<file path="src/rtl/onehot_phase_monitor_if.sv">
// Bundles the signals between the phase monitor and whatever feeds and observes it.
// The monitor itself is the slave side of this interface.
interface onehot_phase_monitor_if #(
  parameter int CNT_W = 8
);
  logic [2:0]       phase_in;
  logic             err_clr;
  logic [1:0]       phase_idx;
  logic             phase_valid;
  logic             rot_pulse;
  logic [CNT_W-1:0] rot_count;
  logic             locked;
  logic             err_onehot;
  logic             err_order;

  modport master (
    output phase_in, err_clr,
    input  phase_idx, phase_valid, rot_pulse, rot_count, locked, err_onehot, err_order
  );

  modport slave (
    input  phase_in, err_clr,
    output phase_idx, phase_valid, rot_pulse, rot_count, locked, err_onehot, err_order
  );
endinterface

</file>
<file path="src/rtl/onehot_phase_monitor.sv">
// Watches a 3-phase one-hot rotation, decodes it, flags illegal samples and declares lock.
// Define PHASE_MON_HOLD_EN to accept a repeated phase as a legal stall.
module onehot_phase_monitor #(
  parameter int CNT_W    = 8,
  parameter int LOCK_ROT = 4
) (
  input  logic                   clk,
  input  logic                   reset,
  onehot_phase_monitor_if.slave  mon
);
  typedef enum logic [1:0] {IDLE, TRACK, LOCKED} state_t;

  localparam logic [CNT_W-1:0] CNT_MAX = '1;

  state_t           state_reg;
  logic [2:0]       prev_reg;
  logic [7:0]       good_rot_reg;
  logic [1:0]       phase_idx_reg;
  logic             phase_valid_reg;
  logic             rot_pulse_reg;
  logic [CNT_W-1:0] rot_count_reg;
  logic             locked_reg;
  logic             err_onehot_reg;
  logic             err_order_reg;

  logic [2:0] sample;
  logic [1:0] idx_term [3];
  logic [1:0] sample_idx;
  logic       sample_onehot;
  logic       is_succ;
  logic       is_wrap;
  logic       is_hold;
  logic       rot_event;
  logic [7:0] good_rot_inc;

  assign sample = mon.phase_in;

  genvar gi;
  generate
    for (gi = 0; gi < 3; gi++) begin : g_idx
      assign idx_term[gi] = sample[gi] ? 2'(gi) : 2'd0;
    end
  endgenerate

  assign sample_idx    = idx_term[0] | idx_term[1] | idx_term[2];
  assign sample_onehot = (sample != 3'b000) && ((sample & (sample - 3'd1)) == 3'b000);
  // Legal successor is a left rotation of the previous phase.
  assign is_succ       = (sample == {prev_reg[1:0], prev_reg[2]});
  assign is_wrap       = is_succ && (prev_reg == 3'b100);
`ifdef PHASE_MON_HOLD_EN
  assign is_hold       = (sample == prev_reg);
`else
  assign is_hold       = 1'b0;
`endif
  assign rot_event     = (state_reg != IDLE) && sample_onehot && is_wrap;
  assign good_rot_inc  = good_rot_reg + 8'd1;

  always_ff @(posedge clk) begin
    if (reset) begin
      state_reg       <= IDLE;
      prev_reg        <= 3'b000;
      good_rot_reg    <= 8'd0;
      phase_idx_reg   <= 2'd0;
      phase_valid_reg <= 1'b0;
      rot_pulse_reg   <= 1'b0;
      rot_count_reg   <= '0;
      locked_reg      <= 1'b0;
      err_onehot_reg  <= 1'b0;
      err_order_reg   <= 1'b0;
    end else begin
      phase_valid_reg <= sample_onehot;
      phase_idx_reg   <= sample_onehot ? sample_idx : 2'd0;
      rot_pulse_reg   <= rot_event;

      // Clear first; any error set below in the same cycle overrides it.
      if (mon.err_clr) begin
        err_onehot_reg <= 1'b0;
        err_order_reg  <= 1'b0;
        rot_count_reg  <= rot_event ? CNT_W'(1) : '0;
      end else if (rot_event && (rot_count_reg != CNT_MAX)) begin
        rot_count_reg  <= rot_count_reg + CNT_W'(1);
      end

      case (state_reg)
        IDLE: begin
          if (sample_onehot) begin
            state_reg    <= TRACK;
            prev_reg     <= sample;
            good_rot_reg <= 8'd0;
          end else begin
            err_onehot_reg <= 1'b1;
          end
        end
        TRACK, LOCKED: begin
          if (!sample_onehot) begin
            err_onehot_reg <= 1'b1;
            state_reg      <= IDLE;
            locked_reg     <= 1'b0;
          end else if (is_hold) begin
            state_reg <= state_reg;
          end else if (is_succ) begin
            prev_reg <= sample;
            if (is_wrap && (state_reg == TRACK)) begin
              good_rot_reg <= good_rot_inc;
              if (good_rot_inc == 8'(LOCK_ROT)) begin
                state_reg  <= LOCKED;
                locked_reg <= 1'b1;
              end
            end
          end else begin
            // Resync on the offending sample and restart the clean run.
            err_order_reg <= 1'b1;
            good_rot_reg  <= 8'd0;
            prev_reg      <= sample;
            state_reg     <= TRACK;
            locked_reg    <= 1'b0;
          end
        end
        default: begin
          state_reg  <= IDLE;
          locked_reg <= 1'b0;
        end
      endcase
    end
  end

  assign mon.phase_idx   = phase_idx_reg;
  assign mon.phase_valid = phase_valid_reg;
  assign mon.rot_pulse   = rot_pulse_reg;
  assign mon.rot_count   = rot_count_reg;
  assign mon.locked      = locked_reg;
  assign mon.err_onehot  = err_onehot_reg;
  assign mon.err_order   = err_order_reg;
endmodule
</file>
<file path="src/flat_wrapper.sv">
// flat-port wrapper written by rule: the top's interface ports become plain ports
module onehot_phase_monitor_flat 
#(
  parameter int CNT_W    = 8,
  parameter int LOCK_ROT = 4
)
  (clk, reset, mon_phase_in, mon_err_clr, mon_phase_idx, mon_phase_valid, mon_rot_pulse, mon_rot_count, mon_locked, mon_err_onehot, mon_err_order);
  onehot_phase_monitor_if #(.CNT_W(CNT_W)) mon_i ();
  input  logic clk;
  input  logic reset;
  input wire logic [$bits(mon_i.phase_in)-1:0] mon_phase_in;
  input wire logic [$bits(mon_i.err_clr)-1:0] mon_err_clr;
  output wire logic [$bits(mon_i.phase_idx)-1:0] mon_phase_idx;
  output wire logic [$bits(mon_i.phase_valid)-1:0] mon_phase_valid;
  output wire logic [$bits(mon_i.rot_pulse)-1:0] mon_rot_pulse;
  output wire logic [$bits(mon_i.rot_count)-1:0] mon_rot_count;
  output wire logic [$bits(mon_i.locked)-1:0] mon_locked;
  output wire logic [$bits(mon_i.err_onehot)-1:0] mon_err_onehot;
  output wire logic [$bits(mon_i.err_order)-1:0] mon_err_order;
  assign mon_i.phase_in = mon_phase_in;
  assign mon_i.err_clr = mon_err_clr;
  assign mon_phase_idx = mon_i.phase_idx;
  assign mon_phase_valid = mon_i.phase_valid;
  assign mon_rot_pulse = mon_i.rot_pulse;
  assign mon_rot_count = mon_i.rot_count;
  assign mon_locked = mon_i.locked;
  assign mon_err_onehot = mon_i.err_onehot;
  assign mon_err_order = mon_i.err_order;
  onehot_phase_monitor #(.CNT_W(CNT_W), .LOCK_ROT(LOCK_ROT)) u_core (.clk(clk), .reset(reset), .mon(mon_i));
endmodule
</file>
<file path="config.mk">
export PLATFORM = ihp-sg13g2
export DESIGN_NAME = onehot_phase_monitor_flat
export DESIGN_NICKNAME = d
export VERILOG_FILES = /design/src/rtl/onehot_phase_monitor_if.sv /design/src/rtl/onehot_phase_monitor.sv /design/src/flat_wrapper.sv
export SDC_FILE = /design/constraint.sdc
export NUM_CORES = 1
export LEC_CHECK = 0
export BUFFER_PORTS_ARGS = -buffer_cell sg13g2_buf_2
export CORE_MARGIN = 24
export CORE_UTILIZATION = 48
export CTS_CLUSTER_SIZE = 4
export DETAILED_ROUTE_END_ITERATION = 6
export GPL_TIMING_DRIVEN = 1
export PLACE_DENSITY_LB_ADDON = 0.3
export SLEW_MARGIN = 10
export SYNTH_ARGS = -nofsm -noshare
export SYNTH_HDL_FRONTEND = slang
export SYNTH_SLANG_ARGS = --single-unit
</file>
<file path="constraint.sdc">
create_clock -name clk -period 3.4 [get_ports clk]
set_clock_uncertainty 0.1 [all_clocks]
set_input_delay 0.68 -clock clk [delete_from_list [all_inputs] [get_ports clk]]
set_output_delay 0.68 -clock clk [all_outputs]
set_load 0.02 [all_outputs]
</file>
==> results of run 1 <==
cell families (layout without fill, tap and decap cells):
logic type      Yosys count  count (layout)  synth area share
flops                    28              28            0.4205
other cells               1              28          0.002225
mux                       4               4           0.02225
simple gates            108             108            0.3337
buf+inv                  25              50           0.08955
compound gates           35              35            0.1095
xor+xnor                  5               5           0.02225
power by group:
group	switching, W	internal, W
combinational	0.0000341	0.0000214
sequential	0.00000406	0.000453
clock	0.0000639	0.0000544
cell type report:
type,count,area [sq um],area share
inverters,12,65.32,0.01825
clock buffers,5,72.58,0.02027
repair buffers,33,275.8,0.07704
multi-input cells,152,1591,0.4445
flip-flops and latches,28,1372,0.3832
tie cells,28,203.2,0.05677
worst reg2reg max path, stage delays in order, from the launching register on:
cell and delay [ns]:
dfrbpq_1 0.26, xor2_1 0.19, nor4_2 0.36, buf_1 0.24
nand2_1 0.09, and3_1 0.10, o21ai_1 0.08
path summary, 6_finish.rpt:
| check | depth (start not counted) | startpoint | end | slack (ns) |
|---|---|---|---|---|
| hold / removal | 2 | u_core.mon.locked | u_core.mon.locked | 0.21 |
| setup / recovery | 8 | mon_phase_in[1] | u_core.good_rot_reg[1] | 1.43 |
| setup reg to reg | 6 | u_core.prev_reg[2] | u_core.good_rot_reg[1] | 1.84 |
| hold reg to reg | 2 | u_core.mon.locked | u_core.mon.locked | 0.21 |
cell usage in the layout (no fill, tap or decap), types with 3 or more instances in the layout:
cell | netlist | routed
nor2b_1 | 4 | 4
and3_1 | 7 | 7
nand2b_1 | 9 | 9
inv_1 | 12 | 12
nor3_1 | 10 | 10
a221oi_1 | 3 | 3
nand2_1 | 11 | 11
nor2_1 | 13 | 13
xor2_1 | 4 | 4
dfrbpq_1 | 28 | 28
a21oi_1 | 12 | 12
and2_1 | 6 | 6
and4_1 | 4 | 4
buf_2 | 3 | 20
nand3b_1 | 3 | 3
a21o_1 | 4 | 4
o21ai_1 | 13 | 13
tiehi | 1 | 28
nand3_1 | 5 | 5
nand4_1 | 17 | 17
buf_1 | 3 | 13
or2_1 | 6 | 6
mux2_1 | 4 | 4
buf_4 | 1 | 5
routing by layer:
| metal | wire, um | share of wire | vias up | global-route usage |
|---|---|---|---|---|
| Metal1 | - | - | 830 | - |
| Metal2 | 3022 | 0.58 | 665 | 0.1130 |
| Metal3 | 2126 | 0.41 | 28 | 0.06513 |
| Metal4 | 97 | 0.018 | 0 | 0 |
| Metal5 | 0 | 0 | - | 0 |
through the flow:
step | hold slack (ns) | setup WS, ns | util | total power [W] | cell area [sq um]
floorplan | 0.1963 | 1.699 | - | 0.0005129 | 3458
global placement | 0.1972 | 1.322 | 0.5383 | 0.0005173 | 3507
global route | 0.2399 | 1.303 | 0.5494 | 0.0006531 | 3580
finish | 0.2082 | 1.433 | 0.5494 | 0.0006308 | 3580
detailed placement | 0.2030 | 1.247 | 0.5383 | 0.0005182 | 3507
CTS | 0.2167 | 1.455 | 0.5494 | 0.0006367 | 3580
==> impl_metrics.toml, run 1 <==
[grt]
grt_first_pass_wirelength_um = 8798
antenna_found_initial = 0
grt_max_degree = 9
grt_pass1_vias = 1481
overflow = 0
grt_usage = 0.04312

[detailed_routing]
wirelength_um = 5245
post_drt_wl_per_cell_um = 20.33
drt_iter0_drc = 100
drt_pass1_iterations = 4
ant_nets = 0
vias_per_cell = 5.903
dr_total_vias = 1523
drc = 0

[floorplanning]
nWellTaps = 0
ios = 21
core_area_sq_um = 6516
die_w_um = 130.4
num_rows = 21
fp.dieH_um = 130.4
dieArea_sq_um = 17010
initial_core_util = 0.5007

[layout]
drive_gt1_frac = 0.1357
n_fill_cell = 370
syn2layout_area_growth_pct = 9.733
stdcell_count = 258
antenna_cells = 0
layout.nets = 266

[critical_path]
max_stage_delay_ns = 0.35
cp_common_cell = "buf_1"
crit_fanout = 8
endpoint_kind = "flop"
crit_chain = "buf_2, buf_1, xor2_1, nor4_2, buf_1, nand2_1, and3_1, o21ai_1"
cpLargestDelayFamily = "simple AND/OR/NAND/NOR gates"
crit_arrival_ns = 1.93
cp.buffers_inverters = 3
path_class = "primary input to flop"
required_ns = 3.37
start_kind = "primary input"
slowest_stage = "nor4_2"

[synth]
yosys.area.top_type_share = 0.4205
yosys.cell_types.count = 38
syn_area_sq_um = 3262
yosys_warnings = 1
seq_area_frac_synth = 0.4205
synth_area_leaders = "dfrbpq_1, nand4_1, buf_8, o21ai_1, a21oi_1"
ys_ff_latch = 28
postSynthAreaPerCell_sq_um = 15.84
synth_common_cells = "dfrbpq_1, nand4_1, nor2_1, o21ai_1"
synth_top_area_cell = "dfrbpq_1"
yosysMostFrequentCell = "dfrbpq_1"
syn-instance-count = 206
yosys_most_used_dff = "dfrbpq_1"

[timing]
hold_viol_final = 0
drv_fanout = 0
max_freq_mhz = 508.3
rsz0062_at_grt = "false"
tns_ns = 0
min_period_ns = 1.967
drv_slew = 0
setup_viol = 0
worstMarginPinSlew_ns = 0.3586
slew_headroom = 0.8570
period_share = 0.5786

[clock_tree]
cts.sinks = 28
cts_max_path_buffers = 2
cts_resized = 0
clock_latency_ns = 0.19
htreeDepth = 2
cts_tree = "built"
root_buffer = "buf_4"
clkTransAtPathRegs_ns = 0.05
cts_inserted_buffers = 5
cts_hold_buf = 0
post-cts-setup-buffers = 0

[placed_design]
gp_congestion = 0.4904
hpwlAfterDp_um = 4149
portBuffers = 20
place_inst = 253

[power]
vdd_drop_max_uv = 1989
power.leakage_nw = 196.3
p_per_area_nw_per_um2 = 176.2

[hold_path]
hp-class = "flop to flop"

[run]
maxCapViolCount = 0

[outcome]
status = "complete, no violations"
Power figures use the tool's default switching activity.
==> run 2: changes to the inputs <==
==> constraint.sdc (replaced) <==
create_clock -name clk -period 1.9 [get_ports clk]
set_clock_uncertainty 0.1 [all_clocks]
set_input_delay 0.38 -clock clk [delete_from_list [all_inputs] [get_ports clk]]
set_output_delay 0.38 -clock clk [all_outputs]
set_load 0.02 [all_outputs]
==> impl_metrics.toml, run 2 (synthesized netlist as in run 1, its figures left out) <==
[power]
vdd_drop_max_uv = 2175
switchingPower_w = 0.0001887
clkPwrFrac = 0.191
p_per_area_nw_per_um2 = 316.3
intPower_w = 0.0009464
seqPwrFrac = 0.720
power.leakage_nw = 195.3
switching_share = 0.1662
comb_power_share = 0.089

[placed_design]
gp_congestion = 0.4941
hpwlAfterDp_um = 4015
portBuffers = 20

[detailed_routing]
drt_pass1_iterations = 4
ant_nets = 0
post_drt_wl_per_cell_um = 19.76
dr_wl_metal4_um = 81
drt_iter0_drc = 124
wl_metal2_um = 2846
metal3_length_um = 2188
dr_total_vias = 1519
vias_per_cell = 5.865
drc = 0
wirelength_um = 5117

[timing]
hold_viol_final = 0
drv_slew = 0
drv_fanout = 0
hold_ws_ns = 0.2074
max_freq_mhz = 651.8
worstMarginPinSlew_ns = 0.3672
rsz0062_at_grt = "false"
min_period_ns = 1.534
tns_ns = 0
period_share = 0.8075
slew_headroom = 0.8535
setup_viol = 0

[clock_tree]
clock_latency_ns = 0.20
clkTransAtPathRegs_ns = 0.05
post-cts-setup-buffers = 0
cts_inserted_buffers = 5
cts.sinks = 28
htreeDepth = 2
root_buffer = "buf_4"
cts_tree = "built"
cts_resized = 0
cts_max_path_buffers = 2
cts_hold_buf = 0

[floorplanning]
fp.dieH_um = 130.4
initial_core_util = 0.5007
dieArea_sq_um = 17010
num_rows = 21
core_area_sq_um = 6516
nWellTaps = 0
ios = 21
die_w_um = 130.4

[grt]
grt_pass1_vias = 1585
use_metal3 = 0.06533
gr-usage-metal2 = 0.1101
antenna_found_initial = 0
overflow = 0
use_metal4 = 0
grt_max_degree = 9
grt_first_pass_wirelength_um = 8726
grt_usage = 0.04254
top_usage_layer = "Metal2"

[critical_path]
endpoint_kind = "flop"
required_ns = 1.87
crit_arrival_ns = 1.51
path_class = "flop to flop"
start_kind = "flop"
crit_fanout = 8

[layout]
drive_gt1_frac = 0.1390
regArea_sq_um = 1372
layout.nets = 267
syn2layout_area_growth_pct = 10.01
antenna_cells = 0
multiInputGateArea_sq_um = 1591
n_fill_cell = 368
layout.cells.most_common_list = "dfrbpq_1, tiehi, buf_2"

[outcome]
status = "complete, no violations"

[hold_path]
hp-class = "flop to flop"

[run]
maxCapViolCount = 0
## run 2: path summary, 6_finish.rpt
path	from	end	slack (ns)	cells after the start
max	u_core.prev_reg[2]	u_core.good_rot_reg[1]	0.37	6
min	u_core.mon.locked	u_core.mon.locked	0.21	2
max reg2reg	u_core.prev_reg[2]	u_core.good_rot_reg[1]	0.37	6
min reg2reg	u_core.mon.locked	u_core.mon.locked	0.21	2
## run 2: critical path, stage by stage, from the launching register on
cell      delay [ns]
dfrbpq_1        0.26
xor2_1          0.19
nor4_2          0.37
buf_1           0.24
nand2_1         0.08
and3_1          0.09
o21ai_1         0.08
## run 2: per-stage QoR
stage,total power (W),setup WS [ns],utilization,instance area (sq um),cells
finish,0.001135,0.3657,0.5508,3589,259
global route,0.001178,0.2159,0.5508,3589,259
CTS,0.001145,0.3870,0.5508,3589,259
detailed placement,0.0009282,0.1839,0.5397,3516,254
global placement,0.0009259,0.2327,0.5397,3516,254
floorplan,0.0009177,0.4994,-,3458,233
## run 2: area by class of cell
cell class | instances | share of cell area
Clock buffer | 5 | 0.02022
Inverter | 12 | 0.01820
Multi-Input combinational cell | 152 | 0.4434
Sequential cell | 28 | 0.3822
Tie cell | 28 | 0.05662
Timing Repair Buffer | 34 | 0.07937
## run 2: per-layer routing
metal	share of wire	vias to the layer above
Metal1	-	833
Metal2	0.56	664
Metal3	0.43	22
Metal4	0.016	0
Metal5	0	-
## run 2: power groups by stage
stage / logic [W] / registers, W / clock network (W)
4_1_cts: 0.0000998 / 0.000817 / 0.000229
2_1_floorplan: 0.0000868 / 0.000831 / 0
3_3_place_gp: 0.0000975 / 0.000828 / 0
5_1_grt: 0.000113 / 0.000817 / 0.000248
6_report: 0.000101 / 0.000817 / 0.000217
3_5_place_dp: 0.0000995 / 0.000829 / 0
==> run 3: changes to the inputs <==
==> constraint.sdc (replaced) <==
create_clock -name clk -period 1.45 [get_ports clk]
set_clock_uncertainty 0.1 [all_clocks]
set_input_delay 0.29 -clock clk [delete_from_list [all_inputs] [get_ports clk]]
set_output_delay 0.29 -clock clk [all_outputs]
set_load 0.02 [all_outputs]
==> impl_metrics.toml, run 3 (synthesized netlist as in run 1, its figures left out) <==
[power]
p_per_area_nw_per_um2 = 407.6
intPower_w = 0.001250
vdd_drop_max_uv = 2823
seqPwrFrac = 0.713
power.leakage_nw = 190.9
clkPwrFrac = 0.192
comb_power_share = 0.095
switching_share = 0.1679
switchingPower_w = 0.0002522

[detailed_routing]
post_drt_wl_per_cell_um = 19.63
drt_iter0_drc = 66
ant_nets = 0
drc = 0
dr_total_vias = 1549
wirelength_um = 5203
vias_per_cell = 5.845
drt_pass1_iterations = 4

[timing]
max_freq_mhz = 770.5
min_period_ns = 1.298
hold_ws_ns = 0.1649
fin_ws_ns = 0.1521
period_share = 0.8951
worstMarginPinSlew_ns = 0.2339
tns_ns = 0
slew_headroom = 0.9067
rsz0062_at_grt = "false"
drv_slew = 0
drv_fanout = 0
hold_viol_final = 0
setup_viol = 0

[critical_path]
r2r-end = "u_core.good_rot_reg[0]"
slowest_stage = "dfrbpq_1"
crit_arrival_ns = 1.27
path_class = "flop to flop"
cp-startpoint = "u_core.prev_reg[2]"
start_kind = "flop"
r2r_slack_ns = 0.15
max_stage_delay_ns = 0.26
endpoint = "u_core.good_rot_reg[0]"
r2r-start = "u_core.prev_reg[2]"
required_ns = 1.42
r2r_cells = 6
endpoint_kind = "flop"
crit_chain = "xor2_1, nor4_2, nor2_2, buf_1, nand4_1, a21oi_1"
crit_fanout = 8

[clock_tree]
htreeDepth = 2
clkTransAtPathRegs_ns = 0.05
cts_resized = 0
cts.sinks = 28
cts_max_path_buffers = 2
root_buffer = "buf_4"
cts_hold_buf = 0
clock_latency_ns = 0.20
cts_inserted_buffers = 5
cts_tree = "built"
post-cts-setup-buffers = 0

[floorplanning]
fp.dieH_um = 130.4
die_w_um = 130.4
core_area_sq_um = 6516
initial_core_util = 0.5007
num_rows = 21
dieArea_sq_um = 17010
ios = 21
nWellTaps = 0

[placed_design]
hpwlAfterDp_um = 4048
gp_congestion = 0.4902
portBuffers = 20
dpl_cell_area_sq_um = 3612
place_ws_ns = 0.04037

[layout]
n_fill_cell = 369
layout.cells.most_common_list = "dfrbpq_1, tiehi, buf_2"
syn2layout_area_growth_pct = 12.96
layout.nets = 273
finalInstanceArea_sq_um = 3685
multiInputGateArea_sq_um = 1591
antenna_cells = 0
regArea_sq_um = 1372
drive_gt1_frac = 0.1547

[grt]
grt_max_degree = 9
antenna_found_initial = 0
grt_pass1_vias = 1560
grt_first_pass_wirelength_um = 8784
overflow = 0
grt_usage = 0.04353

[run]
maxCapViolCount = 0

[hold_path]
hp-class = "primary input to flop"

[outcome]
status = "complete, no violations"
[run 3: how the worst min path moves through the flow]
| stage | start | endpoint | slack, ns | cells after the start |
|---|---|---|---|---|
| finish | reset | u_core.mon.err_order | 0.16 | 2 |
| global route | reset | u_core.mon.err_order | 0.17 | 2 |
| CTS | reset | u_core.mon.err_order | 0.17 | 2 |
| detailed placement | u_core.mon.locked | u_core.mon.locked | 0.19 | 2 |
| global placement | u_core.mon.locked | u_core.mon.locked | 0.19 | 2 |
| floorplan | u_core.good_rot_reg[6] | u_core.good_rot_reg[6] | 0.20 | 2 |
[run 3: power groups by stage]
stage / clock network, W / registers (W) / logic [W]
after detailed placement: 0 / 0.00109 / 0.000142
after global routing: 0.000325 / 0.00107 / 0.000161
after floorplan: 0 / 0.00109 / 0.000114
final: 0.000288 / 0.00107 / 0.000143
after CTS: 0.000303 / 0.00107 / 0.000142
after global placement: 0 / 0.00109 / 0.000140
[run 3: cell type report]
cell class / count / area share
clock buffer: 5 / 0.01969
inverter: 12 / 0.01773
multi-input combinational: 152 / 0.4318
sequential: 28 / 0.3722
tie: 28 / 0.05515
timing repair buffer: 40 / 0.1034
[run 3: critical path: cells and delay by family, from the launching register on]
| family | cells | cell delay (ns) |
|---|---|---|
| xor+xnor | 1 | 0.24 |
| simple gates | 3 | 0.32 |
| compound gates | 1 | 0.09 |
| buf+inv | 1 | 0.16 |
| flops | 1 | 0.26 |
[run 3: layer usage]
metal / global-route usage / wire length [um] / vias up
Metal1: - / - / 845
Metal2: 0.1149 / 2864 / 682
Metal3: 0.06513 / 2254 / 22
Metal4: 0 / 84 / 0
Metal5: 0 / 0 / -
[run 3: stage by stage]
| step | utilization | power (W) | std cells |
|---|---|---|---|
| after floorplan | - | 0.001203 | 233 |
| final | 0.5656 | 0.001502 | 265 |
| after global routing | 0.5656 | 0.001557 | 265 |
| after global placement | 0.5544 | 0.001226 | 260 |
| after CTS | 0.5656 | 0.001515 | 265 |
| after detailed placement | 0.5544 | 0.001228 | 260 |
